**src/rtl/pc_unit_if.sv**
```systemverilog
// Bundles the fetch-side control inputs and PC / return-stack status outputs of pc_unit.
// The master drives the selects and targets, and the slave (pc_unit) returns the PC state.
interface pc_unit_if #(
  parameter int unsigned W = 32
);
  logic         EN;
  logic [1:0]   S_MXPC;
  logic         PUSH;
  logic [W-1:0] in_ALU;
  logic [W-1:0] in_ADD;
  logic [W-1:0] out;
  logic [W-1:0] out_seq;
  logic         ras_empty;
  logic         ras_full;
  logic         ras_err;

  modport master (
    output EN, S_MXPC, PUSH, in_ALU, in_ADD,
    input  out, out_seq, ras_empty, ras_full, ras_err
  );

  modport slave (
    input  EN, S_MXPC, PUSH, in_ALU, in_ADD,
    output out, out_seq, ras_empty, ras_full, ras_err
  );
endinterface

```
**src/rtl/pc_unit.sv**
```systemverilog
// This is a registered program counter. It selects the next PC from the sequential
// address, the ALU target, the adder target or a return-address stack (RAS) pop.
// The RAS is a circular buffer, so a push into a full stack overwrites the oldest entry.
module pc_unit #(
  parameter int unsigned  W         = 32,
  parameter int unsigned  INC       = 1,
  parameter int unsigned  DEPTH     = 4,
  parameter logic [W-1:0] RESET_VEC = '0,
  parameter int unsigned  ALIGN     = 0
) (
  input logic      clk,
  input logic      rst,
  pc_unit_if.slave bus
);

  localparam int unsigned      PTR_W      = $clog2(DEPTH);
  localparam int unsigned      CNT_W      = $clog2(DEPTH + 1);
  localparam logic [W-1:0]     INC_V      = W'(INC);
  localparam logic [W-1:0]     ALIGN_MASK = {W{1'b1}} << ALIGN;
  localparam logic [CNT_W-1:0] FULL_CNT   = CNT_W'(DEPTH);

  if (DEPTH < 2 || (DEPTH & (DEPTH - 1)) != 0) begin : g_bad_depth
    $error("pc_unit: DEPTH must be a power of two and at least 2");
  end

  typedef enum logic [1:0] {
    SEL_SEQ = 2'b00,
    SEL_ALU = 2'b01,
    SEL_ADD = 2'b10,
    SEL_RAS = 2'b11
  } sel_e;

  logic [W-1:0]     pc_q;
  logic [PTR_W-1:0] ptr_q;   // index of the current top entry
  logic [CNT_W-1:0] cnt_q;
  logic             err_q;
  logic [W-1:0]     mem [DEPTH];

  sel_e             sel;
  logic [W-1:0]     seq_pc;
  logic [W-1:0]     next_pc;
  logic [PTR_W-1:0] ptr_d;
  logic [CNT_W-1:0] cnt_d;
  logic             err_d;
  logic             wr_en;
  logic [PTR_W-1:0] wr_idx;
  logic             empty;
  logic             full;

  assign sel    = sel_e'(bus.S_MXPC);
  assign seq_pc = pc_q + INC_V;
  assign empty  = (cnt_q == '0);
  assign full   = (cnt_q == FULL_CNT);

  // NOTE: every variable driven here gets a default first, so no path leaves it unassigned and no latch is inferred.
  always_comb begin
    next_pc = seq_pc;
    ptr_d   = ptr_q;
    cnt_d   = cnt_q;
    err_d   = err_q;
    wr_en   = 1'b0;
    wr_idx  = ptr_q;

    unique case (sel)
      SEL_SEQ: next_pc = seq_pc;
      SEL_ALU: next_pc = bus.in_ALU & ALIGN_MASK;
      SEL_ADD: next_pc = bus.in_ADD & ALIGN_MASK;
      SEL_RAS: next_pc = empty ? RESET_VEC : mem[ptr_q];
      default: next_pc = seq_pc;
    endcase

    if (sel == SEL_RAS && !empty && bus.PUSH) begin
      // A call and a return in the same cycle swap the top in place.
      wr_en = 1'b1;
    end else if (sel == SEL_RAS && !empty) begin
      ptr_d = ptr_q - PTR_W'(1);
      cnt_d = cnt_q - CNT_W'(1);
    end else if (bus.PUSH) begin
      wr_en  = 1'b1;
      wr_idx = ptr_q + PTR_W'(1);
      ptr_d  = wr_idx;
      if (!full) cnt_d = cnt_q + CNT_W'(1);
    end

    if (sel == SEL_RAS && empty) err_d = 1'b1;
  end

  // NOTE: sequential state uses non-blocking assignments so every register samples pre-edge values.
  always_ff @(posedge clk) begin
    if (rst) begin
      pc_q  <= RESET_VEC;
      ptr_q <= '0;
      cnt_q <= '0;
      err_q <= 1'b0;
    end else if (bus.EN) begin
      pc_q  <= next_pc;
      ptr_q <= ptr_d;
      cnt_q <= cnt_d;
      err_q <= err_d;
    end
  end

  // NOTE: stack storage has no reset. The count alone decides validity, so reset only needs to clear the count.
  always_ff @(posedge clk) begin
    if (!rst && bus.EN && wr_en) mem[wr_idx] <= seq_pc;
  end

  assign bus.out       = pc_q;
  assign bus.out_seq   = seq_pc;
  assign bus.ras_empty = empty;
  assign bus.ras_full  = full;
  assign bus.ras_err   = err_q;

endmodule

```
**src/flat_wrapper.sv**
```systemverilog
// flat-port wrapper written by rule: the top's interface ports become plain ports
module pc_unit_flat 
#(
  parameter int unsigned  W         = 32,
  parameter int unsigned  INC       = 1,
  parameter int unsigned  DEPTH     = 4,
  parameter logic [W-1:0] RESET_VEC = '0,
  parameter int unsigned  ALIGN     = 0
)
  (clk, rst, bus_EN, bus_S_MXPC, bus_PUSH, bus_in_ALU, bus_in_ADD, bus_out, bus_out_seq, bus_ras_empty, bus_ras_full, bus_ras_err);
  pc_unit_if #(.W(W)) bus_i ();
  input logic clk;
  input logic rst;
  input wire logic [$bits(bus_i.EN)-1:0] bus_EN;
  input wire logic [$bits(bus_i.S_MXPC)-1:0] bus_S_MXPC;
  input wire logic [$bits(bus_i.PUSH)-1:0] bus_PUSH;
  input wire logic [$bits(bus_i.in_ALU)-1:0] bus_in_ALU;
  input wire logic [$bits(bus_i.in_ADD)-1:0] bus_in_ADD;
  output wire logic [$bits(bus_i.out)-1:0] bus_out;
  output wire logic [$bits(bus_i.out_seq)-1:0] bus_out_seq;
  output wire logic [$bits(bus_i.ras_empty)-1:0] bus_ras_empty;
  output wire logic [$bits(bus_i.ras_full)-1:0] bus_ras_full;
  output wire logic [$bits(bus_i.ras_err)-1:0] bus_ras_err;
  assign bus_i.EN = bus_EN;
  assign bus_i.S_MXPC = bus_S_MXPC;
  assign bus_i.PUSH = bus_PUSH;
  assign bus_i.in_ALU = bus_in_ALU;
  assign bus_i.in_ADD = bus_in_ADD;
  assign bus_out = bus_i.out;
  assign bus_out_seq = bus_i.out_seq;
  assign bus_ras_empty = bus_i.ras_empty;
  assign bus_ras_full = bus_i.ras_full;
  assign bus_ras_err = bus_i.ras_err;
  pc_unit #(.W(W), .INC(INC), .DEPTH(DEPTH), .RESET_VEC(RESET_VEC), .ALIGN(ALIGN)) u_core (.clk(clk), .rst(rst), .bus(bus_i));
endmodule
```
**config.mk**
```make
export PLATFORM = ihp-sg13g2
export DESIGN_NAME = pc_unit_flat
export DESIGN_NICKNAME = d
export VERILOG_FILES = /design/src/rtl/pc_unit_if.sv /design/src/rtl/pc_unit.sv /design/src/flat_wrapper.sv
export SDC_FILE = /design/constraint.sdc
export NUM_CORES = 1
export LEC_CHECK = 0
export ABC_AREA = 1
export BUFFER_PORTS_ARGS = -buffer_cell sg13g2_buf_2
export CAP_MARGIN = 15
export CORE_ASPECT_RATIO = 1.5
export CORE_UTILIZATION = 35
export CTS_CLUSTER_SIZE = 7
export DETAILED_ROUTE_END_ITERATION = 8
export HOLD_SLACK_MARGIN = 0.1
export REMOVE_ABC_BUFFERS = 1
export SLEW_MARGIN = 20
export SYNTH_ARGS = -nofsm -noshare
export SYNTH_HDL_FRONTEND = slang
export SYNTH_SLANG_ARGS = --single-unit
```
**constraint.sdc**
```tcl
create_clock -name clk -period 2.2 [get_ports clk]
set_input_delay 0.44 -clock clk [delete_from_list [all_inputs] [get_ports clk]]
set_output_delay 0.44 -clock clk [all_outputs]
set_load 0.03 [all_outputs]
```
==> results.cfg <==
[drt]
finalWirelength_um = 38000
wl_metal2_um = 21300
wl_metal4_um = 1140
drt-initial-drc-count = 468
routed-wl-metal3_um = 15500
drc = 0
dr_total_vias = 8318
drtAntennaViolNets = 0
post_drt_via_cell_ratio = 5.45
dr.pass1.iters = 5
wire_per_inst_um = 24.9

[critical_path]
rr_endpoint = u_core.mem[0][31]
critPathKind = register to output pin
worst_ep_required_time_ps = 1760
crit_path_end_kind = output pin
cp.arrival_ps = 2470
r2r_setup_slack_ps = -150
cpPeakStageDelay_ps = 180
worstSetupStartpointType = register
r2r-start = u_core.bus.out[0]
critPathMostFrequentCell = nor3_2
slowest_stage = dfrbpq_2
r2r_cells = 20
path_cells = nand2_2 -> nor3_2 -> nand4_1 -> buf_4 -> nor3_2 -> nand4_1 -> buf_4 -> nor3_2 -> nand3_1 -> nor3_2 -> nand3_1 -> buf_4 -> nor3_2 -> buf_8 -> nand2_2 -> buf_2 -> nand2_2 -> inv_2 -> buf_8
path_max_fanout = 4

[sta]
drv_slew = 0
setup_viol = 49
drv_fanout = 1
rsz0062_at_grt = yes
hold_viol = 0
fmax_mhz = 344
whs_ps = 218
relSlewSlack_pct = 80.1
finalClockSkew_ps = 6.43
finalWorstSetupSlack_ps = -706
fin_crit_sh_pct = 132
layout_min_cycle_time_ps = 2910
worstMarginPinSlew_ps = 499

[power_and_ir_drop]
power-per-cell-area_nw_per_um2 = 474
irDropWorstVdd_mv = 12.3
p_leak_nw = 1550
p_total_mw = 10.2

[die]
core_um2 = 44400
num_rows = 68
start_util_pct = 35.6
die_w_um = 208
pin_count = 137
tapCellCount = 0
die-area_um2 = 61500
die_h_um = 295

[global_route]
track_usage_pct = 8.28
grt_start_max_net_pins = 17
antenna_found_initial = 0
grt_pass1_vias = 8657
grt_pass1_wl_um = 58200
grt.overflow.total = 0

[yosys]
ys_seq_elements = 168
synth_cell_type_count = 27
yosysWarnings = 1
seq_area_frac_synth_pct = 52.1
synthCells = 1037
syn_area_per_cell_um2 = 15.2
netlist_area_um2 = 15800
ys.flop_type = dfrbpq_1

[final_layout]
final_common_cell = tiehi
design_area_um2 = 21400
fin_nets = 1591
nFillCells = 2696
multiInputGateArea_um2 = 6520
area_growth_pct = 35.8
drive_above_1_share_pct = 19.6
final_cell_mix = tiehi (168), dfrbpq_1 (167), buf_1 (165)
diodes = 0
finalNonFillerCells = 1527
seq_area_um2 = 8230

[placed_design]
gp_congestion = 0.501
port_buffers = 136
place_hpwl_um = 29400
place_area_um2 = 19100
dpl.cell_count = 1436

[clocking]
ctsHoldBuffers = 0
path_clk_slew_ps = 30
clockBufferDepth = 3
numCtsBuffers = 49
cts-htree-levels = 5
cts_tree = done
insertion_delay_ps = 370
clkSinkCount = 168
root_buffer = buf_8

[min_path]
min-delay-path-class = input pin to register
holdPathEnd = u_core.bus.ras_err
worst_hold_path.num_cells = 2
hold_path_startpoint = rst

[flow_run]
cap_violations = 0

[outcome]
status = complete, but fails checks
failed_checks = fanout limit, setup timing
==> critical path, delay by kind of cell (launching register included) <==
family | cells | cell delay [ps]
buf+inv | 7 | 650
flops | 1 | 180
simple gates | 12 | 1270
==> area by class of cell <==
type	instances	share of cell area (%)
sequential	168	38.4
clock buffer	49	7.01
multi-input combinational	674	30.4
inverter	122	3.38
tie	168	5.68
clock inverter	8	0.203
timing repair buffer	338	14.9
==> flip-flops by register name (all words and copies together), names as in the netlist, named ones only <==
register / count
u_core.cnt_q: 3
u_core.bus.out: 32
u_core.ptr_q: 2
u_core.bus.ras_err: 1
u_core.mem: 128
==> per-stage QoR <==
| stage | setup WS, ps | utilization (%) | setup TNS [ps] |
|---|---|---|---|
| floorplan | -885 | - | -87130 |
| global placement | -265 | 42.9 | -1760 |
| detailed placement | -301 | 42.9 | -2990 |
| CTS | -676 | 47.4 | -10340 |
| global route | -935 | 48.3 | -25190 |
| finish | -706 | 48.3 | -10300 |
==> what timing repair did <==
| action | 4_1_cts | 5_1_grt |
|---|---|---|
| setup endpoints to repair | 46 | 83 |
| setup buffers | 34 | 26 |
| pin swaps | 8 | 22 |
| cloned | 0 | 0 |
| gates resized for setup | 57 | 80 |
==> power breakdown <==
part	internal (mW)	switching (mW)
logic	0.608	0.802
registers	5.30	0.269
clock network	2.17	1.02
==> how the worst max path moves through the flow <==
stage,startpoint,to,slack [ps]
2_1_floorplan,bus_S_MXPC[0],u_core.mem[1][2],-880
3_3_place_gp,u_core.bus.out[1],bus_out_seq[29],-270
3_5_place_dp,u_core.bus.out[0],bus_out_seq[29],-300
4_1_cts,u_core.bus.out[1],bus_out_seq[29],-680
5_1_grt,u_core.bus.out[0],bus_out_seq[29],-940
6_report,u_core.bus.out[0],bus_out_seq[29],-710
==> layer usage <==
metal / GRT usage (%) / part of all wire (%)
Metal5: 0 / 0
Metal4: 0.128 / 3.0
Metal3: 12.3 / 41
Metal2: 21.6 / 56
==> synth_stat cells (11+ instances only) <==
cell | instances | area (um^2)
inv_1 | 121 | 659
dfrbpq_1 | 168 | 8230
buf_1 | 71 | 515
nand2_1 | 101 | 733
mux2_1 | 15 | 272
o21ai_1 | 115 | 1040
nor2_1 | 118 | 856
a221oi_1 | 51 | 740
a21o_1 | 26 | 330
nand3_1 | 11 | 99.8
nor2b_1 | 23 | 209
a21oi_1 | 170 | 1540
==> logic make-up (layout without fill, tap and decap cells) <==
kind of cell	Yosys count	after routing	synth area share (%)
other	1	168	0.0459
XOR/XNOR	12	12	1.10
flip-flops	168	168	52.1
AO/OA/AOI/OAI	363	363	23.2
buffers and inverters	194	517	7.63
multiplexers	15	15	1.72
AND/OR/NAND/NOR	284	284	14.2
Power figures use the tool's default switching activity.
